The PDK used here is IHP SG13G2 with a modified .lib file: the timing, capacitance and power values were changed, while the .lef, .gds and wire RC files are unchanged. All results below are for the modified .lib, and differ from what the original PDK gives.

File: src/rtl/pipe_stage_chain_if.sv
// Upstream/downstream bundle for pipe_stage_chain: per-slice stall/flush,
// the incoming instruction fields and the last-slice outputs.
interface pipe_stage_chain_if #(
    parameter int DATA_W = 64,
    parameter int RD_W   = 5,
    parameter int CTRL_W = 2,
    parameter int DEPTH  = 1,
    parameter int CNT_W  = 16
) ();
    logic [DEPTH-1:0]  stall_i;
    logic [DEPTH-1:0]  flush_i;
    logic              valid_i;
    logic [DATA_W-1:0] data_i;
    logic [RD_W-1:0]   rd_i;
    logic [CTRL_W-1:0] ctrl_i;
    logic              valid_o;
    logic [DATA_W-1:0] data_o;
    logic [RD_W-1:0]   rd_o;
    logic [CTRL_W-1:0] ctrl_o;
    logic [CNT_W-1:0]  bubble_cnt_o;
    logic              busy_o;

    modport slave (
        input  stall_i, flush_i, valid_i, data_i, rd_i, ctrl_i,
        output valid_o, data_o, rd_o, ctrl_o, bubble_cnt_o, busy_o
    );

    modport master (
        output stall_i, flush_i, valid_i, data_i, rd_i, ctrl_i,
        input  valid_o, data_o, rd_o, ctrl_o, bubble_cnt_o, busy_o
    );
endinterface

File: src/rtl/pipe_stage_chain.sv
// Chain of DEPTH pipeline register slices with per-slice stall and flush,
// bubble insertion behind a frozen slice and a saturating output-bubble counter.
module pipe_stage_chain #(
    parameter int DATA_W = 64,
    parameter int RD_W   = 5,
    parameter int CTRL_W = 2,
    parameter int DEPTH  = 1,
    parameter int CNT_W  = 16
) (
    input  logic clk_i,
    input  logic rst_i,
    pipe_stage_chain_if.slave bus
);

    logic [DEPTH-1:0]  valid_q, valid_d;
    logic [DATA_W-1:0] data_q [DEPTH];
    logic [DATA_W-1:0] data_d [DEPTH];
    logic [RD_W-1:0]   rd_q   [DEPTH];
    logic [RD_W-1:0]   rd_d   [DEPTH];
    logic [CTRL_W-1:0] ctrl_q [DEPTH];
    logic [CTRL_W-1:0] ctrl_d [DEPTH];

    logic [DEPTH-1:0]  hold;
    logic [DEPTH-1:0]  up_hold;
    logic [DEPTH-1:0]  src_v;
    logic [DATA_W-1:0] src_data [DEPTH];
    logic [RD_W-1:0]   src_rd   [DEPTH];
    logic [CTRL_W-1:0] src_ctrl [DEPTH];

    logic [CNT_W-1:0]  cnt_q, cnt_d;

    // A stall on any slice also freezes every slice feeding it.
    always_comb begin : hold_chain
        logic acc;
        acc = 1'b0;
        for (int k = DEPTH - 1; k >= 0; k--) begin
            acc     = acc | bus.stall_i[k];
            hold[k] = acc;
        end
    end

    always_comb begin
        src_v[0]    = bus.valid_i;
        src_data[0] = bus.data_i;
        src_rd[0]   = bus.rd_i;
        src_ctrl[0] = bus.ctrl_i;
        up_hold[0]  = 1'b0;
        for (int k = 1; k < DEPTH; k++) begin
            src_v[k]    = valid_q[k-1];
            src_data[k] = data_q[k-1];
            src_rd[k]   = rd_q[k-1];
            src_ctrl[k] = ctrl_q[k-1];
            up_hold[k]  = hold[k-1];
        end
    end

    // Flush, then hold, then bubble-behind-frozen-upstream, then load.
    always_comb begin
        for (int k = 0; k < DEPTH; k++) begin
            valid_d[k] = valid_q[k];
            data_d[k]  = data_q[k];
            rd_d[k]    = rd_q[k];
            ctrl_d[k]  = ctrl_q[k];
            if (bus.flush_i[k] || (!hold[k] && up_hold[k])) begin
                valid_d[k] = 1'b0;
                ctrl_d[k]  = '0;
            end else if (!hold[k]) begin
                valid_d[k] = src_v[k];
                data_d[k]  = src_data[k];
                rd_d[k]    = src_rd[k];
                ctrl_d[k]  = src_v[k] ? src_ctrl[k] : '0;
            end
        end
    end

    always_comb begin
        cnt_d = cnt_q;
        if (!valid_q[DEPTH-1] && (cnt_q != {CNT_W{1'b1}})) begin
            cnt_d = cnt_q + CNT_W'(1);
        end
    end

    always_ff @(posedge clk_i or negedge rst_i) begin
        if (!rst_i) begin
            valid_q <= '0;
            cnt_q   <= '0;
            for (int k = 0; k < DEPTH; k++) begin
                data_q[k] <= '0;
                rd_q[k]   <= '0;
                ctrl_q[k] <= '0;
            end
        end else begin
            valid_q <= valid_d;
            cnt_q   <= cnt_d;
            for (int k = 0; k < DEPTH; k++) begin
                data_q[k] <= data_d[k];
                rd_q[k]   <= rd_d[k];
                ctrl_q[k] <= ctrl_d[k];
            end
        end
    end

    assign bus.valid_o      = valid_q[DEPTH-1];
    assign bus.data_o       = data_q[DEPTH-1];
    assign bus.rd_o         = rd_q[DEPTH-1];
    assign bus.ctrl_o       = valid_q[DEPTH-1] ? ctrl_q[DEPTH-1] : '0;
    assign bus.bubble_cnt_o = cnt_q;
    assign bus.busy_o       = |valid_q;

endmodule

File: src/flat_wrapper.sv
// flat-port wrapper written by rule: the top's interface ports become plain ports
module pipe_stage_chain_flat 
#(
    parameter int DATA_W = 64,
    parameter int RD_W   = 5,
    parameter int CTRL_W = 2,
    parameter int DEPTH  = 1,
    parameter int CNT_W  = 16
)
  (clk_i, rst_i, bus_stall_i, bus_flush_i, bus_valid_i, bus_data_i, bus_rd_i, bus_ctrl_i, bus_valid_o, bus_data_o, bus_rd_o, bus_ctrl_o, bus_bubble_cnt_o, bus_busy_o);
  pipe_stage_chain_if #(.DATA_W(DATA_W), .RD_W(RD_W), .CTRL_W(CTRL_W), .DEPTH(DEPTH), .CNT_W(CNT_W)) bus_i ();
  input  logic clk_i;
  input  logic rst_i;
  input wire logic [$bits(bus_i.stall_i)-1:0] bus_stall_i;
  input wire logic [$bits(bus_i.flush_i)-1:0] bus_flush_i;
  input wire logic [$bits(bus_i.valid_i)-1:0] bus_valid_i;
  input wire logic [$bits(bus_i.data_i)-1:0] bus_data_i;
  input wire logic [$bits(bus_i.rd_i)-1:0] bus_rd_i;
  input wire logic [$bits(bus_i.ctrl_i)-1:0] bus_ctrl_i;
  output wire logic [$bits(bus_i.valid_o)-1:0] bus_valid_o;
  output wire logic [$bits(bus_i.data_o)-1:0] bus_data_o;
  output wire logic [$bits(bus_i.rd_o)-1:0] bus_rd_o;
  output wire logic [$bits(bus_i.ctrl_o)-1:0] bus_ctrl_o;
  output wire logic [$bits(bus_i.bubble_cnt_o)-1:0] bus_bubble_cnt_o;
  output wire logic [$bits(bus_i.busy_o)-1:0] bus_busy_o;
  assign bus_i.stall_i = bus_stall_i;
  assign bus_i.flush_i = bus_flush_i;
  assign bus_i.valid_i = bus_valid_i;
  assign bus_i.data_i = bus_data_i;
  assign bus_i.rd_i = bus_rd_i;
  assign bus_i.ctrl_i = bus_ctrl_i;
  assign bus_valid_o = bus_i.valid_o;
  assign bus_data_o = bus_i.data_o;
  assign bus_rd_o = bus_i.rd_o;
  assign bus_ctrl_o = bus_i.ctrl_o;
  assign bus_bubble_cnt_o = bus_i.bubble_cnt_o;
  assign bus_busy_o = bus_i.busy_o;
  pipe_stage_chain #(.DATA_W(DATA_W), .RD_W(RD_W), .CTRL_W(CTRL_W), .DEPTH(DEPTH), .CNT_W(CNT_W)) u_core (.clk_i(clk_i), .rst_i(rst_i), .bus(bus_i));
endmodule
File: config.mk
export PLATFORM = ihp-sg13g2
export DESIGN_NAME = pipe_stage_chain_flat
export DESIGN_NICKNAME = d
export VERILOG_FILES = /design/src/rtl/pipe_stage_chain_if.sv /design/src/rtl/pipe_stage_chain.sv /design/src/flat_wrapper.sv
export SDC_FILE = /design/constraint.sdc
export NUM_CORES = 1
export LEC_CHECK = 0
export CAP_MARGIN = 20
export CELL_PAD_IN_SITES_DETAIL_PLACEMENT = 1
export CELL_PAD_IN_SITES_GLOBAL_PLACEMENT = 2
export CORE_MARGIN = 24
export CORE_UTILIZATION = 37
export CTS_BUF_LIST = sg13g2_buf_4 sg13g2_buf_8 sg13g2_buf_16
export DETAILED_ROUTE_END_ITERATION = 10
export DONT_BUFFER_PORTS = 1
export LIB_FILES = /design/modified/sg13g2_stdcell_typ_1p20V_25C.lib
export PLACE_DENSITY = 0.77
export SLEW_MARGIN = 20
export SYNTH_ARGS = -nofsm -noshare
export SYNTH_HDL_FRONTEND = slang
export SYNTH_SLANG_ARGS = --single-unit
File: constraint.sdc
create_clock -name clk_i -period 0.84 [get_ports clk_i]
set_input_delay 0.042 -clock clk_i [delete_from_list [all_inputs] [get_ports clk_i]]
set_output_delay 0.042 -clock clk_i [all_outputs]
set_load 0.03 [all_outputs]
File: ihp-sg13g2_excerpts/config.mk
# Some lines of ihp-sg13g2/config.mk
# A value set with ?= is a default, which the design's own settings replace.
export DONT_USE_CELLS += \
sg13g2_lgcp_1 \
sg13g2_sighold \
sg13g2_slgcp_1 \
sg13g2_dfrbp_2
export IO_PLACER_V ?= Metal2
export IO_PLACER_H ?= Metal3
export CORE_MARGIN ?= 17.5
export PLACE_DENSITY ?= 0.65
export MIN_ROUTING_LAYER    ?= Metal2
export MAX_ROUTING_LAYER    ?= Metal5
File: ihp-sg13g2_excerpts/tech.lef
# Some lines of ihp-sg13g2/lef/sg13g2_tech.lef
LAYER Metal2
  TYPE ROUTING ;
  DIRECTION VERTICAL ;
  PITCH 0.48 ;
  WIDTH 0.20 ;
END Metal2
LAYER Metal3
  TYPE ROUTING ;
  DIRECTION HORIZONTAL ;
  PITCH 0.42 ;
  WIDTH 0.20 ;
END Metal3
LAYER Metal4
  TYPE ROUTING ;
  DIRECTION VERTICAL ;
  PITCH 0.48 ;
  WIDTH 0.20 ;
END Metal4
LAYER Metal5
  TYPE ROUTING ;
  DIRECTION HORIZONTAL ;
  PITCH 0.42 ;
  WIDTH 0.20 ;
END Metal5
# Some lines of ihp-sg13g2/lef/sg13g2_stdcell.lef
SITE CoreSite
  CLASS CORE ;
  SIZE 0.48 BY 3.78 ;
END CoreSite
File: ihp-sg13g2_excerpts/setRC.tcl
# Some lines of ihp-sg13g2/setRC.tcl
# kohm/um and pF/um, for estimates until the routed wires are extracted.
set_layer_rc -layer Metal2 -resistance 2.53519E-03 -capacitance 1.69121E-04
set_layer_rc -layer Metal3 -resistance 1.54329E-03 -capacitance 1.82832E-04
set_layer_rc -layer Metal4 -resistance 6.31424E-04 -capacitance 1.66454E-04
set_layer_rc -layer Metal5 -resistance 6.84051E-04 -capacitance 8.57431E-05
set_wire_rc -signal -resistance 2.07259E-03 -capacitance 1.73072E-04
set_wire_rc -clock -resistance 2.48603E-03 -capacitance 1.44812E-04
File: ihp-sg13g2_excerpts/modified/cells.lib
/* modified .lib: these are not the original PDK's values */
/* Excerpt of the modified library that the flow read. Cells: for some kinds of gate, the type with
   the most total area after synthesis (run 1). Some cells of the worst setup path after layout (run
   1) are included. Delay tables are given for some arcs of that path, cut to the rows and columns
   near its slews and loads. Of an arc's conditions, only those that set its delay on the path are
   kept. The other tables are samples, cut to their first index points. Everything else is left out.
   */
/* /design/modified/sg13g2_stdcell_typ_1p20V_25C.lib (modified) */
library (sg13g2_stdcell_typ_1p20V_25C) {
  delay_model : table_lookup;
  capacitive_load_unit (1,pf);
  leakage_power_unit : "1pW";
  time_unit : "1ns";
  voltage_unit : "1V";
  nom_voltage : 1.2;
  power_lut_template (POWER_7x7ds1) {
    variable_1 : input_transition_time;
    variable_2 : total_output_net_capacitance;
  }
  lu_table_template (TIMING_DELAY_7x7ds1) {
    variable_1 : input_net_transition;
    variable_2 : total_output_net_capacitance;
  }
  power_lut_template (passive_POWER_7x1ds1) {
    variable_1 : input_transition_time;
  }
  cell (sg13g2_a21oi_1) {
    area : 9.072;
    cell_leakage_power : 129.359;
    pin (Y) {
      direction : "output";
      function : "!((A1*A2)+B1)";
      max_capacitance : 0.3;
      timing () {
        related_pin : "A1";
        timing_sense : negative_unate;
        timing_type : combinational;
        cell_rise (TIMING_DELAY_7x7ds1) {
          index_1 ("0.0186, 0.0966, 0.174");
          index_2 ("0.001, 0.0234");
          values ( \
            "0.0290843, 0.110796", \
            "0.0450416, 0.13092", \
            "0.0537767, 0.14784" \
          );
        }
      }
    }
    pin (A1) {
      direction : "input";
      capacitance : 0.00217002;
      rise_capacitance : 0.00214986;
      fall_capacitance : 0.00219018;
    }
    pin (A2) {
      direction : "input";
      capacitance : 0.00219563;
      rise_capacitance : 0.00222899;
      fall_capacitance : 0.00216228;
    }
    pin (B1) {
      direction : "input";
      capacitance : 0.00207237;
      rise_capacitance : 0.00212314;
      fall_capacitance : 0.00202161;
    }
  }
  cell (sg13g2_and2_1) {
    area : 9.072;
    cell_leakage_power : 132.106;
    pin (X) {
      direction : "output";
      function : "(A*B)";
      max_capacitance : 0.3;
      timing () {
        related_pin : "A";
        timing_sense : positive_unate;
        timing_type : combinational;
        cell_rise (TIMING_DELAY_7x7ds1) {
          index_1 ("0.0186, 0.0966");
          index_2 ("0.001, 0.0234");
          values ( \
            "0.0457453, 0.0932066", \
            "0.0679562, 0.116089" \
          );
        }
      }
    }
    pin (A) {
      direction : "input";
      capacitance : 0.00239001;
      rise_capacitance : 0.00239171;
      fall_capacitance : 0.0023883;
    }
    pin (B) {
      direction : "input";
      capacitance : 0.00238395;
      rise_capacitance : 0.00243413;
      fall_capacitance : 0.00233378;
    }
  }
  cell (sg13g2_buf_1) {
    area : 7.2576;
    cell_leakage_power : 125.761;
    pin (X) {
      direction : "output";
      function : "A";
      max_capacitance : 0.3;
    }
    pin (A) {
      direction : "input";
      capacitance : 0.00172018;
      rise_capacitance : 0.00174247;
      fall_capacitance : 0.00169788;
    }
  }
  cell (sg13g2_buf_2) {
    area : 9.072;
    pin (X) {
      direction : "output";
      function : "A";
      max_capacitance : 0.6;
      timing () {
        related_pin : "A";
        timing_sense : positive_unate;
        timing_type : combinational;
        cell_rise (TIMING_DELAY_7x7ds1) {
          index_1 ("0.0966, 0.174, 0.3294");
          index_2 ("0.001, 0.0468, 0.078");
          values ( \
            "0.0944435, 0.16637, 0.210524", \
            "0.11891, 0.192333, 0.236555", \
            "0.15432, 0.232014, 0.275516" \
          );
        }
      }
    }
    pin (A) {
      direction : "input";
      capacitance : 0.00199064;
      rise_capacitance : 0.00202388;
      fall_capacitance : 0.0019574;
    }
  }
  cell (sg13g2_dfrbpq_1) {
    area : 48.9888;
    cell_leakage_power : 444.149;
    pin (Q) {
      direction : "output";
      function : "IQ";
      max_capacitance : 0.3;
    }
    pin (CLK) {
      direction : "input";
      capacitance : 0.00221574;
      rise_capacitance : 0.00237548;
      fall_capacitance : 0.00202938;
      internal_power () {
        rise_power (passive_POWER_7x1ds1) {
          index_1 ("0.0186, 0.0966");
          values ( \
            "0.00994212, 0.00959445" \
          );
        }
      }
    }
    pin (D) {
      direction : "input";
      capacitance : 0.0011357;
      rise_capacitance : 0.00112762;
      fall_capacitance : 0.00114378;
    }
    pin (RESET_B) {
      direction : "input";
      capacitance : 0.00406933;
      rise_capacitance : 0.00407727;
      fall_capacitance : 0.0040627;
    }
    ff (IQ,IQN) {
      clear : "RESET_B'";
      clocked_on : "CLK";
      next_state : "D";
    }
  }
  cell (sg13g2_dfrbpq_2) {
    area : 50.8032;
    pin (Q) {
      direction : "output";
      function : "IQ";
      max_capacitance : 0.6;
      timing () {
        related_pin : "CLK";
        timing_sense : non_unate;
        timing_type : rising_edge;
        cell_rise (TIMING_DELAY_7x7ds1) {
          index_1 ("0.0186, 0.0966");
          index_2 ("0.001, 0.0468");
          values ( \
            "0.103837, 0.148332", \
            "0.127117, 0.171607" \
          );
        }
      }
    }
    pin (CLK) {
      direction : "input";
      capacitance : 0.00222325;
      rise_capacitance : 0.00238326;
      fall_capacitance : 0.00203657;
    }
    pin (D) {
      direction : "input";
      capacitance : 0.00113862;
      rise_capacitance : 0.00113066;
      fall_capacitance : 0.00114659;
    }
    pin (RESET_B) {
      direction : "input";
      capacitance : 0.00410458;
      rise_capacitance : 0.00411286;
      fall_capacitance : 0.00409767;
    }
    ff (IQ,IQN) {
      clear : "RESET_B'";
      clocked_on : "CLK";
      next_state : "D";
    }
  }
  cell (sg13g2_inv_1) {
    area : 5.4432;
    cell_leakage_power : 54.8128;
    pin (Y) {
      direction : "output";
      function : "!(A)";
      max_capacitance : 0.3;
      timing () {
        related_pin : "A";
        timing_sense : negative_unate;
        timing_type : combinational;
        cell_rise (TIMING_DELAY_7x7ds1) {
          index_1 ("0.0186, 0.0966, 0.174");
          index_2 ("0.001, 0.0234, 0.039");
          values ( \
            "0.0240607, 0.0993294, 0.14992", \
            "0.0466051, 0.149033, 0.20164", \
            "0.0578674, 0.188405, 0.247147" \
          );
        }
      }
    }
    pin (A) {
      direction : "input";
      capacitance : 0.00278143;
      rise_capacitance : 0.00283162;
      fall_capacitance : 0.00273124;
    }
  }
  cell (sg13g2_mux2_1) {
    area : 18.144;
    cell_leakage_power : 184.754;
    pin (X) {
      direction : "output";
      function : "(!S*A0)+(S*A1)";
      max_capacitance : 0.3;
      timing () {
        related_pin : "A0";
        timing_sense : positive_unate;
        timing_type : combinational;
        cell_rise (TIMING_DELAY_7x7ds1) {
          index_1 ("0.0186, 0.0966, 0.174");
          index_2 ("0.001, 0.0234");
          values ( \
            "0.0715415, 0.135491", \
            "0.103701, 0.167952", \
            "0.125585, 0.190644" \
          );
        }
      }
      internal_power () {
        related_pin : "S";
        rise_power (POWER_7x7ds1) {
          index_1 ("0.0186, 0.0966");
          index_2 ("0.001, 0.0234");
          values ( \
            "0.00934907, 0.00974109", \
            "0.00925499, 0.00962713" \
          );
        }
      }
    }
    pin (A0) {
      direction : "input";
      capacitance : 0.00219663;
      rise_capacitance : 0.00223018;
      fall_capacitance : 0.00216308;
    }
    pin (A1) {
      direction : "input";
      capacitance : 0.00227884;
      rise_capacitance : 0.00231225;
      fall_capacitance : 0.00224543;
    }
    pin (S) {
      direction : "input";
      capacitance : 0.00398974;
      rise_capacitance : 0.00402631;
      fall_capacitance : 0.00395318;
    }
  }
  cell (sg13g2_nand4_1) {
    area : 10.8864;
    cell_leakage_power : 120.875;
    pin (Y) {
      direction : "output";
      function : "!(A*B*C*D)";
      max_capacitance : 0.3;
      timing () {
        related_pin : "B";
        timing_sense : negative_unate;
        timing_type : combinational;
        cell_fall (TIMING_DELAY_7x7ds1) {
          index_1 ("0.0186, 0.0966");
          index_2 ("0.001, 0.0234");
          values ( \
            "0.0669498, 0.234246", \
            "0.0912782, 0.264351" \
          );
        }
      }
    }
    pin (A) {
      direction : "input";
      capacitance : 0.00252651;
      rise_capacitance : 0.00255417;
      fall_capacitance : 0.00249883;
    }
    pin (B) {
      direction : "input";
      capacitance : 0.0026491;
      rise_capacitance : 0.00273414;
      fall_capacitance : 0.00256405;
    }
    pin (C) {
      direction : "input";
      capacitance : 0.00266558;
      rise_capacitance : 0.00276181;
      fall_capacitance : 0.00256935;
    }
    pin (D) {
      direction : "input";
      capacitance : 0.00263942;
      rise_capacitance : 0.00274672;
      fall_capacitance : 0.00253213;
    }
  }
  cell (sg13g2_nor2_1) {
    area : 7.2576;
    cell_leakage_power : 76.2896;
    pin (Y) {
      direction : "output";
      function : "!(A+B)";
      max_capacitance : 0.3;
    }
    pin (A) {
      direction : "input";
      capacitance : 0.00246295;
      rise_capacitance : 0.00243987;
      fall_capacitance : 0.00248604;
    }
    pin (B) {
      direction : "input";
      capacitance : 0.00236444;
      rise_capacitance : 0.00242414;
      fall_capacitance : 0.00230473;
    }
  }
  cell (sg13g2_nor3_2) {
    area : 16.3296;
    pin (Y) {
      direction : "output";
      function : "!(A+B+C)";
      max_capacitance : 0.6;
      timing () {
        related_pin : "B";
        timing_sense : negative_unate;
        timing_type : combinational;
        cell_rise (TIMING_DELAY_7x7ds1) {
          index_1 ("0.0186, 0.0966, 0.174");
          index_2 ("0.001, 0.0468");
          values ( \
            "0.0621096, 0.258619", \
            "0.0856739, 0.286548", \
            "0.0996528, 0.311688" \
          );
        }
      }
    }
    pin (A) {
      direction : "input";
      capacitance : 0.00466535;
      rise_capacitance : 0.00461207;
      fall_capacitance : 0.00471863;
    }
    pin (B) {
      direction : "input";
      capacitance : 0.00465896;
      rise_capacitance : 0.00465762;
      fall_capacitance : 0.00466029;
    }
    pin (C) {
      direction : "input";
      capacitance : 0.0045132;
      rise_capacitance : 0.00465195;
      fall_capacitance : 0.00437444;
    }
  }
  cell (sg13g2_or3_1) {
    area : 12.7008;
    cell_leakage_power : 147.527;
    pin (X) {
      direction : "output";
      function : "(A+B+C)";
      max_capacitance : 0.3;
      timing () {
        related_pin : "A";
        timing_sense : positive_unate;
        timing_type : combinational;
        cell_rise (TIMING_DELAY_7x7ds1) {
          index_1 ("0.0186, 0.0966");
          index_2 ("0.001, 0.0234, 0.039");
          values ( \
            "0.0406705, 0.0832841, 0.110821", \
            "0.0664285, 0.109291, 0.136803" \
          );
        }
      }
    }
    pin (A) {
      direction : "input";
      capacitance : 0.00241263;
      rise_capacitance : 0.00242247;
      fall_capacitance : 0.0024028;
    }
    pin (B) {
      direction : "input";
      capacitance : 0.0023507;
      rise_capacitance : 0.00238487;
      fall_capacitance : 0.00231652;
    }
    pin (C) {
      direction : "input";
      capacitance : 0.00223486;
      rise_capacitance : 0.00232443;
      fall_capacitance : 0.00214531;
    }
  }
  cell (sg13g2_xnor2_1) {
    area : 14.5152;
    cell_leakage_power : 198.662;
    pin (Y) {
      direction : "output";
      function : "!(A^B)";
      max_capacitance : 0.3;
      timing () {
        related_pin : "B";
        timing_sense : positive_unate;
        timing_type : combinational;
        when : "A";
        cell_fall (TIMING_DELAY_7x7ds1) {
          index_1 ("0.0966, 0.174");
          index_2 ("0.001, 0.0234");
          values ( \
            "0.0779685, 0.148216", \
            "0.093561, 0.164676" \
          );
        }
      }
      internal_power () {
        related_pin : "B";
        rise_power (POWER_7x7ds1) {
          index_1 ("0.0186, 0.0966, 0.174");
          index_2 ("0.001, 0.0234");
          values ( \
            "0.00739783, 0.00736709", \
            "0.00708425, 0.00723086", \
            "0.00708944, 0.00724383" \
          );
        }
      }
    }
    pin (A) {
      direction : "input";
      capacitance : 0.00500339;
      rise_capacitance : 0.00503293;
      fall_capacitance : 0.00497385;
    }
    pin (B) {
      direction : "input";
      capacitance : 0.0045286;
      rise_capacitance : 0.00454755;
      fall_capacitance : 0.00450964;
    }
  }
}
(results with the modified .lib)
## The excerpt's cells in the synthesized netlist (run 1)

Cells by type:

| cell | count | area (um^2) |
|---|---|---|
| dfrbpq_1 | 88 | 4311.0 |
| mux2_1 | 71 | 1288.2 |
| xnor2_1 | 6 | 87.1 |
| nor2_1 | 9 | 65.3 |
| a21oi_1 | 7 | 63.5 |
| buf_1 | 8 | 58.1 |
| nand4_1 | 5 | 54.4 |
| and2_1 | 4 | 36.3 |
| buf_2 | 2 | 18.1 |
| nor3_2 | 1 | 16.3 |
| or3_1 | 1 | 12.7 |
| inv_1 | 1 | 5.4 |
| types not in the excerpt (13) | 26 | 279.4 |
| total | 229 | 6295.9 |

## Slew, load and delay along the final worst setup path (run 1)

Loads are pin plus wire capacitance. Wire resistance can move a delay away from a plain table lookup.

| start of the path | value |
|---|---|
| path type | register to register |
| launch clock arrival | 0.3916 ns |

Arcs:

| cell | pins | edge in and out | wire delay to the input (ns) | slew at the input (ns) | output load (pF) | cell delay (ns) |
|---|---|---|---|---|---|---|
| dfrbpq_2 | CLK -> Q | rise -> rise | 0.0000 | 0.0333 | 0.0110 | 0.1178 |
| nand4_1 | D -> Y | rise -> fall | 0.0002 | 0.0226 | 0.0079 | 0.1310 |
| buf_1 | A -> X | fall -> fall | 0.0000 | 0.1128 | 0.0060 | 0.1033 |
| nor3_2 | B -> Y | fall -> rise | 0.0001 | 0.0309 | 0.0222 | 0.1570 |
| buf_2 | A -> X | rise -> rise | 0.0005 | 0.1698 | 0.0081 | 0.1290 |
| nand4_1 | B -> Y | rise -> fall | 0.0001 | 0.0349 | 0.0050 | 0.1025 |
| xnor2_1 | B -> Y | fall -> fall | 0.0000 | 0.1161 | 0.0023 | 0.0860 |

| at the end point | value |
|---|---|
| data arrival time | 1.2192 ns |
| required time | 1.1584 ns |
| slack | -0.0608 ns |

(results with the modified .lib)
==> flow_summary_export.csv, run 1 <==
group,metric,value,unit
status,status,"complete, but fails checks",
status,violations,"hold timing, fanout limit, setup timing",
sta,max_freq,1110,MHz
routing,viasPerCell,6.127,
logic_synthesis,synth_cell_types,25,
clock_network,clock_sinks,88,
power_and_ir_drop,switchingPower,2.468,mW
routing,ant_nets,0,
routing,wl_per_cell,44.33,um
logic_synthesis,syn_avg_cell_area,27.49,um2
logic_synthesis,ys_ff_latch,88,
worst_setup_path,slowest_delay,160,ps
logic_synthesis,synth_top_cells_by_count,"dfrbpq_1 (88), mux2_1 (71), nor2_1 (9), buf_1 (8), a21oi_1 (7)",
clock_network,hold_buffers,75,
sta,worstMarginPinSlew,259.0,ps
final_layout,finalNetCount,433,
power_and_ir_drop,combPwrFrac,9.9,%
clock_network,numCtsBuffers,17,
floorplan,core,0.01623,mm2
grt,antenna_found_initial,0,
clock_network,cts_root_buf,"buf_4",
logic_synthesis,ys_seq_area_share,68.47,%
routing,drc,0,
logic_synthesis,yosysMostFrequentCell,"dfrbpq_1",
final_layout,drive_gt1_share,11.89,%
floorplan,rows,33,
sta,drv_fanout,1,
floorplan,start_util,38.80,%
sta,finalMaxSlewViolations,0,
placement,gp_congestion,0.5653,
sta,setup_viol,8,
logic_synthesis,synth_top_area_share,68.47,%
power_and_ir_drop,power.density,1375,mW/mm2
logic_synthesis,synth_cells,229,
power_and_ir_drop,power_frac_seq,55.0,%
logic_synthesis,synthFlopType,"dfrbpq_1",
floorplan,dieArea,0.03184,mm2
logic_synthesis,syn-cell-area,0.006296,mm2
routing,routed_wl,16400,um
sta,setup_slack,-60.77,ps
floorplan,dieHeight,178.4,um
sta,skew,2.182,ps
floorplan,n_tap_cell,0,
routing,vias,2267,
worst_setup_path,critPathLaunchType,"register",
logic_synthesis,yosys-top-cells-area,"dfrbpq_1 (68%), mux2_1 (20%), xnor2_1 (1.4%)",
power_and_ir_drop,p_leak,534.3,nW
final_layout,nFillCells,915,
floorplan,ioPinCount,165,
worst_setup_path,critPathMaxFanout,4,
power_and_ir_drop,p_sw_share,20.72,%
grt,globalRouteTotalUtil,6.862,%
logic_synthesis,yosys_warnings,1,
grt,grt_pass1_vias,2525,
sta,slew_headroom,89.67,%
sta,finalCritPeriodShare,107.2,%
grt,overflow,0,
final_layout,area_growth,37.58,%
clock_network,path_clk_slew,30,ps
grt,grt_max_degree,89,
worst_setup_path,crit_path_top_delay_cell,"nor3_2",
worst_setup_path,cp_data_required_time,1160,ps
worst_setup_path,cpMostUsedCell,"nand4_1",
power_and_ir_drop,power_frac_clock,35.1,%
worst_setup_path,path_cells,"nand4_1 > buf_1 > nor3_2 > buf_2 > nand4_1 > xnor2_1",
sta,hold_violations,88,
floorplan,die_w,178.4,um
clock_network,cts_tree,"done",
grt,grt_pass1_wl,22790,um
sta,period_minus_slack,900.8,ps
clock_network,clock_path_buffers,2,
worst_setup_path,end_kind,"register",
clock_network,cts_htree_levels,4,
logic_synthesis,yosysTopAreaCell,"dfrbpq_1",
placement,dp_hpwl,10730,um
power_and_ir_drop,vdd_ir_drop_max,14.46,mV
routing,drtPass1Iterations,4,
final_layout,fin_util,53.38,%
routing,drtIter0Drc,114,
placement,port_buffers,0,
flow_run,cap_violations,0,
logic_synthesis,syn_nets,305,
power_and_ir_drop,p_int,9.445,mW
sta,whs,-283.8,ps
worst_hold_path,hold_path.class,"input pin to async pin",
clock_network,insertion_delay,390,ps
sta,rsz0062_at_grt,"true",
worst_setup_path,arrival,1220,ps
final_layout,antenna_cells,0,
worst_setup_path,worstSetupPathType,"register to register",
[metal layers]
| metal | part of all wire (%) | up-vias | global-route usage, % | routed length (um) |
|---|---|---|---|---|
| Metal5 | 0 | - | 0 | 0 |
| Metal4 | 0.66 | 0 | 0.09991 | 108 |
| Metal3 | 47 | 12 | 11.17 | 7633 |
| Metal2 | 53 | 1098 | 16.81 | 8660 |
| Metal1 | - | 1157 | - | - |
[area by class of cell]
cell class	count	area (um2)	share of cell area [%]
Clock inverter	15	81.65	0.9426
Sequential cell	88	4316	49.83
Inverter	1	5.443	0.06284
Multi-Input combinational cell	130	1927	22.25
Clock buffer	17	740.3	8.546
Timing Repair Buffer	119	1591	18.37
[flip-flops by register name, indices dropped and copies added, names as in the netlist]
| signal | cells |
|---|---|
| u_core.bus.bubble_cnt_o | 16 |
| u_core.bus.busy_o | 1 |
| u_core.bus.rd_o | 5 |
| u_core.bus.data_o | 64 |
| u_core.ctrl_q | 2 |
[critical path, delay by kind of cell (launching register included)]
kind	cells	cell delay, ps
flops	1	120
buf+inv	2	230
xor+xnor	1	90
simple gates	3	390
[per-stage QoR]
step / area (um2) / cells / worst slack (ps) / setup TNS (ps) / total power, mW
after detailed placement: 6523 / 258 / -41.61 / -117.5 / 7.521
after floorplan: 6300 / 229 / -10.76 / -10.76 / 7.102
after global routing: 8662 / 370 / -107.2 / -805.9 / 12.36
final: 8662 / 370 / -60.77 / -231.3 / 11.91
after global placement: 6523 / 258 / 16.49 / 0 / 7.482
after CTS: 8602 / 366 / -4.088 / -4.088 / 12.00
[power by group through the flow]
stage          combinational [mW]  clock [mW]  sequential [mW]
2_1_floorplan               0.452           0             6.65
3_3_place_gp                0.897           0             6.59
3_5_place_dp                0.924           0             6.60
4_1_cts                      1.16        4.28             6.56
5_1_grt                      1.30        4.43             6.63
6_report                     1.18        4.18             6.56
[cell usage in the layout (no fill, tap or decap), drive strengths merged, types with 5 or more instances in the layout]
master	instances
buf	61
inv	16
a21oi	7
nor2	9
dlygate4sd3	75
xnor2	6
nand3	5
nand4	5
mux2	71
dfrbpq	88
[kinds of logic after synthesis]
| logic type | Yosys count | synth area share, % |
|---|---|---|
| XOR/XNOR | 8 | 1.844 |
| buffers and inverters | 11 | 1.297 |
| flip-flops | 88 | 68.47 |
| multiplexers | 71 | 20.46 |
| AO/OA/AOI/OAI | 9 | 1.383 |
| AND/OR/NAND/NOR | 42 | 6.542 |
[path summary, 6_finish.rpt]
path / startpoint / end / slack [ps] / cells past startpoint
max reg2reg: u_core.bus.bubble_cnt_o[4] / u_core.bus.bubble_cnt_o[10] / -60 / 6
min reg2reg: u_core.bus.bubble_cnt_o[2] / u_core.bus.bubble_cnt_o[2] / 260 / 2
min in group clk_i: bus_flush_i / u_core.bus.data_o[43] / 20 / 4
min: rst_i / u_core.bus.data_o[58] / -280 / 0
max: u_core.bus.bubble_cnt_o[4] / u_core.bus.bubble_cnt_o[10] / -60 / 6
max in group asynchronous: rst_i / u_core.bus.data_o[29] / 1090 / 0
[what timing repair did]
item                                    in CTS  in global routing
cloned                                       0                  0
setup buffers                                1                  5
pin swaps                                    2                  5
resized for setup                            7                  9
endpoints found under the setup margin      13                 22
hold endpoints to repair                   160                 88
Note: power is estimated with default switching activity, not from simulation.
==> run 2: changes to the inputs <==
--- a/config.mk
+++ b/config.mk
@@ -14,6 +14,7 @@
 export DETAILED_ROUTE_END_ITERATION = 10
 export DONT_BUFFER_PORTS = 1
 export LIB_FILES = /design/modified/sg13g2_stdcell_typ_1p20V_25C.lib
+export MAX_ROUTING_LAYER = Metal4
 export PLACE_DENSITY = 0.77
 export SLEW_MARGIN = 20
 export SYNTH_ARGS = -nofsm -noshare
(results with the modified .lib)
==> run 2 against run 1 <==
Global-route usage rose by 2.7 points. The run still ends with hold timing, fanout limit, setup timing unresolved. Via count fell by 0.66%. Critical endpoint unchanged. Fmax fell by 0.63%. Routed wire length fell by 0.24%. Largest power group unchanged. First-iteration DRC count fell by 15%. Flip-flop and latch count did not move. Highest routed layer unchanged. Core utilization did not move. Total power barely moved.
==> flow_summary_export.csv, run 2 (same netlist as run 1, synthesis figures left out) <==
group,metric,value,unit
worst_setup_path,cp_data_required_time,1160,ps
final_layout,nFillCells,915,
status,status,"complete, but fails checks",
sta,finalMaxSlewViolations,0,
worst_setup_path,arrival,1220,ps
power_and_ir_drop,combPwrFrac,9.9,%
clock_network,numCtsBuffers,17,
sta,whs,-282.7,ps
grt,gr-usage-metal3,11.20,%
worst_setup_path,end_kind,"register",
grt,globalRouteTotalUtil,9.516,%
routing,drtIter0Drc,97,
floorplan,dieArea,0.03184,mm2
power_and_ir_drop,p_sw_share,20.72,%
routing,wl_per_cell,44.22,um
final_layout,seq_area,0.004316,mm2
grt,metal4_usage,0.09991,%
clock_network,clock_sinks,88,
sta,drv_fanout,1,
power_and_ir_drop,power.density,1375,mW/mm2
final_layout,multi_input_area,0.001927,mm2
sta,finalCritPeriodShare,107.9,%
status,violations,"hold timing, fanout limit, setup timing",
floorplan,ioPinCount,165,
final_layout,layout_commonest_cell,"dfrbpq_1",
worst_setup_path,critPathLaunchType,"register",
worst_setup_path,r2r_cells,6,
routing,drtPass1Iterations,4,
final_layout,largest_register_ffs,64,
routing,viasPerCell,6.086,
clock_network,path_clk_slew,30,ps
final_layout,fin_cells,370,
final_layout,antenna_cells,0,
power_and_ir_drop,power_frac_clock,35.0,%
sta,max_freq,1103,MHz
clock_network,cts_tree,"done",
routing,vias,2252,
routing,drc,0,
power_and_ir_drop,switchingPower,2.469,mW
power_and_ir_drop,p_int,9.445,mW
final_layout,finalNetCount,433,
worst_setup_path,r2r_start,"u_core.bus.bubble_cnt_o[4]",
grt,antenna_found_initial,0,
sta,setup_slack,-66.50,ps
final_layout,area_growth,37.58,%
grt,grt_most_used_layer,"Metal2",
floorplan,rows,33,
clock_network,clock_path_buffers,2,
sta,skew,2.418,ps
clock_network,cts_htree_levels,4,
floorplan,core,0.01623,mm2
worst_setup_path,worstSetupPathType,"register to register",
grt,grt_use_metal2,16.76,%
sta,rsz0062_at_grt,"true",
placement,dp.cells,258,
worst_setup_path,r2r_slack,-70,ps
placement,place_ws,-41.61,ps
routing,ant_nets,0,
placement,port_buffers,0,
worst_setup_path,critPathMaxFanout,4,
sta,hold_violations,88,
placement,gp_congestion,0.7054,
power_and_ir_drop,power_frac_seq,55.0,%
sta,worstMarginPinSlew,257.9,ps
grt,overflow,0,
sta,period_minus_slack,906.5,ps
sta,setup_tns,-285.0,ps
placement,dp_hpwl,10730,um
floorplan,start_util,38.80,%
grt,grt_max_degree,89,
clock_network,insertion_delay,390,ps
floorplan,dieHeight,178.4,um
floorplan,n_tap_cell,0,
worst_hold_path,hold_path.class,"input pin to async pin",
sta,setup_viol,8,
final_layout,drive_gt1_share,11.89,%
routing,routed_wl,16360,um
worst_setup_path,r2r_end,"u_core.bus.bubble_cnt_o[10]",
clock_network,hold_buffers,75,
grt,grt_pass1_wl,22850,um
flow_run,cap_violations,0,
sta,slew_headroom,89.71,%
power_and_ir_drop,vdd_ir_drop_max,14.46,mV
clock_network,cts_root_buf,"buf_4",
power_and_ir_drop,p_leak,534.3,nW
floorplan,die_w,178.4,um
grt,grt_pass1_vias,2531,
final_layout,final_cell_mix,"dfrbpq_1 (85), dlygate4sd3_1 (75), mux2_1 (71)",
==> run 2: cell counts in the layout (fill, tap and decap cells not counted) <==
Identical to the previous run, type by type.
==> run 2: through the flow <==
stage	utilization [%]	hold WS [ps]	instance area (um2)	total power [mW]
global route	53.38	-300.5	8662	12.36
detailed placement	40.20	75.96	6523	7.521
global placement	40.20	75.45	6523	7.482
finish	53.38	-282.7	8662	11.91
floorplan	-	73.53	6300	7.102
CTS	53.01	-279.1	8602	12.00
==> run 2: per-layer routing <==
layer	part of all wire [%]	routed length [um]
Metal2	52	8589
Metal5	0	0
Metal3	47	7636
Metal4	0.83	136
==> run 2: power by group through the flow <==
stage               combinational (mW)  sequential [mW]  clock [mW]
floorplan                        0.452             6.65           0
global placement                 0.897             6.59           0
detailed placement               0.924             6.60           0
CTS                               1.16             6.56        4.28
global route                      1.30             6.63        4.43
finish                            1.18             6.56        4.17
==> run 2: worst max-delay path, cell delays in order (launching register included) <==
cell and delay, ps:
dfrbpq_2 120, nand4_1 140, buf_1 110, nor3_2 160
buf_2 130, nand4_1 100, xnor2_1 90
==> run 2: final cells by class <==
cell class / count / share of cell area [%]
Timing Repair Buffer: 119 / 18.37
Sequential cell: 88 / 49.83
Inverter: 1 / 0.06284
Multi-Input combinational cell: 130 / 22.25
Clock buffer: 17 / 8.546
Clock inverter: 15 / 0.9426
==> run 2: how the worst max path moves through the flow <==
stage                                     from                           to  slack (ps)  cells past startpoint
CTS                 u_core.bus.bubble_cnt_o[6]   u_core.bus.bubble_cnt_o[4]          -4                      5
global placement             u_core.bus.busy_o  u_core.bus.bubble_cnt_o[14]          20                      4
floorplan                    u_core.bus.busy_o  u_core.bus.bubble_cnt_o[14]         -10                      4
finish              u_core.bus.bubble_cnt_o[4]  u_core.bus.bubble_cnt_o[10]         -70                      6
detailed placement  u_core.bus.bubble_cnt_o[6]   u_core.bus.bubble_cnt_o[4]         -40                      5
global route        u_core.bus.bubble_cnt_o[4]  u_core.bus.bubble_cnt_o[10]        -110                      6
==> run 2: what timing repair did <==
| item | in CTS | in global routing |
|---|---|---|
| hold endpoints to repair | 160 | 88 |
| gates resized for setup | 7 | 9 |
| setup buffers | 1 | 5 |
| endpoints found under the setup margin | 13 | 22 |
| pin swaps | 2 | 5 |
==> run 3: changes to the inputs <==
--- a/config.mk
+++ b/config.mk
@@ -8,6 +8,7 @@
 export CAP_MARGIN = 20
 export CELL_PAD_IN_SITES_DETAIL_PLACEMENT = 1
 export CELL_PAD_IN_SITES_GLOBAL_PLACEMENT = 2
+export CORE_ASPECT_RATIO = 1.2
 export CORE_MARGIN = 24
 export CORE_UTILIZATION = 37
 export CTS_BUF_LIST = sg13g2_buf_4 sg13g2_buf_8 sg13g2_buf_16
==> constraint.sdc (replaced) <==
create_clock -name clk_i -period 0.8 [get_ports clk_i]
set_input_delay 0.04 -clock clk_i [delete_from_list [all_inputs] [get_ports clk_i]]
set_output_delay 0.04 -clock clk_i [all_outputs]
set_load 0.03 [all_outputs]
(results with the modified .lib)
==> run 3 against run 2 <==
The run ends with hold timing, fanout limit unresolved. Clock power is 3% higher. Fmax is 14% higher. Worst hold slack better by 130 ps. Routed wire length fell by 8.8%. Critical endpoint is now u_core.bus.bubble_cnt_o[13].
==> flow_summary_export.csv, run 3 (same netlist as run 1, synthesis figures left out) <==
group,metric,value,unit
clock_network,cts_root_buf,"buf_8",
grt,grt_pass1_vias,2566,
power_and_ir_drop,vdd_ir_drop_max,9.364,mV
grt,grt_most_used_layer,"Metal2",
sta,finalMaxSlewViolations,0,
worst_setup_path,critPathLaunchType,"register",
sta,drv_fanout,1,
sta,worstMarginPinSlew,215.5,ps
worst_setup_path,path_cells,"nand4_1 > buf_2 > nor3_2 > buf_1 > nand4_1 > mux2_1",
placement,placed_cell_area,0.006554,mm2
status,status,"complete, but fails checks",
final_layout,seq_area,0.004318,mm2
grt,globalRouteTotalUtil,8.823,%
final_layout,fin_cells,371,
clock_network,cts_tree,"done",
floorplan,rows,37,
final_layout,multi_input_area,0.001934,mm2
grt,grt_pass1_wl,21670,um
floorplan,die_w,167.1,um
status,violations,"hold timing, fanout limit",
worst_setup_path,end_kind,"register",
worst_setup_path,critPathMaxFanout,3,
clock_network,insertion_delay,260,ps
worst_hold_path,hold_path.class,"input pin to async pin",
placement,dp.cells,261,
final_layout,layout_commonest_cell,"dfrbpq_1",
sta,max_freq,1254,MHz
routing,vias,2206,
clock_network,numCtsBuffers,17,
floorplan,core,0.01665,mm2
worst_setup_path,cpMostUsedCell,"nand4_1",
clock_network,clock_sinks,88,
final_layout,final_area,0.008664,mm2
sta,setup_tns,0,ps
sta,rsz0062_at_grt,"true",
power_and_ir_drop,p_leak,559.6,nW
routing,drtIter0Drc,82,
floorplan,ioPinCount,165,
placement,gp_congestion,0.7109,
sta,setup_viol,0,
routing,drtPass1Iterations,4,
final_layout,antenna_cells,0,
worst_setup_path,worstSetupPathType,"register to register",
sta,whs,-152.3,ps
floorplan,dieArea,0.03189,mm2
final_layout,largest_register_ffs,64,
floorplan,n_tap_cell,0,
placement,port_buffers,0,
worst_setup_path,path_buf_inv,2,
worst_setup_path,arrival,980,ps
grt,gr-usage-metal3,9.678,%
grt,overflow,0,
final_layout,finalNetCount,434,
clock_network,cts_htree_levels,4,
grt,grt_use_metal2,16.53,%
worst_setup_path,crit_path_top_delay_cell,"mux2_1",
grt,antenna_found_initial,0,
routing,drc,0,
sta,slew_headroom,91.40,%
worst_setup_path,cp_data_required_time,980,ps
clock_network,hold_buffers,75,
final_layout,final_cell_mix,"dfrbpq_1 (84), dlygate4sd3_1 (75), mux2_1 (71)",
grt,grt_max_degree,89,
clock_network,path_clk_slew,30,ps
routing,wl_per_cell,40.20,um
worst_setup_path,slowest_delay,140,ps
floorplan,start_util,37.82,%
sta,skew,1.445,ps
floorplan,dieHeight,190.9,um
grt,metal4_usage,0,%
final_layout,drive_gt1_share,10.78,%
routing,viasPerCell,5.946,
sta,finalCritPeriodShare,99.69,%
placement,dp_hpwl,10470,um
power_and_ir_drop,power.density,1431,mW/mm2
worst_setup_path,cp_top_family,"simple AND/OR/NAND/NOR gates",
routing,ant_nets,0,
final_layout,nFillCells,951,
sta,hold_violations,88,
routing,routed_wl,14910,um
final_layout,area_growth,37.61,%
sta,period_minus_slack,797.5,ps
flow_run,cap_violations,0,
clock_network,clock_path_buffers,2,
run 3: per-stage QoR:
step	total power [mW]	hold slack [ps]	worst slack, ps	utilization (%)
finish	12.39	-152.3	2.477	52.04
detailed placement	7.889	80.00	-20.74	39.36
global route	12.84	-160.9	-79.98	52.04
floorplan	7.469	71.53	-27.43	-
global placement	7.863	73.49	-7.500	39.36
CTS	12.51	-140.8	-6.255	51.72
run 3: worst reg2reg max path: stages (launching register included):
cell      delay (ps)
dfrbpq_2         110
nand4_1           90
buf_2            100
nor3_2            90
buf_1            100
nand4_1           90
mux2_1           140
run 3: per-layer routing:
metal   vias up  routed length [um]  share of wire (%)
Metal2     1032                8508                 57
Metal4        0                  60               0.40
Metal5        -                   0                  0
Metal3       13                6346                 43
Metal1     1161                   -                  -
run 3: power breakdown:
part / internal [mW] / switching [mW]
clock network: 3.14 / 1.17
logic: 0.659 / 0.555
registers: 6.10 / 0.766
run 3: final timing paths:
kind / startpoint / endpoint / slack, ps / cells after the start
setup reg to reg: u_core.bus.bubble_cnt_o[6] / u_core.bus.bubble_cnt_o[13] / 2 / 6
min in group clk_i: bus_stall_i / u_core.bus.data_o[27] / 90 / 3
setup / recovery: u_core.bus.bubble_cnt_o[6] / u_core.bus.bubble_cnt_o[13] / 2 / 6
max in group asynchronous: rst_i / u_core.bus.data_o[40] / 900 / 0
hold / removal: rst_i / u_core.bus.bubble_cnt_o[7] / -150 / 0
hold reg to reg: u_core.bus.bubble_cnt_o[2] / u_core.bus.bubble_cnt_o[2] / 250 / 2
run 3: area by class of cell:
type,instances,area share (%)
Sequential cell,88,49.84
Multi-Input combinational cell,130,22.32
Timing Repair Buffer,120,18.18
Inverter,1,0.06283
Clock buffer,17,8.649
Clock inverter,15,0.9424
run 3: timing repair:
item	CTS	global route
hold endpoints to repair	160	88
gates resized for setup	1	9
setup buffers	0	3
setup endpoints to repair	4	17
pin swaps	2	4
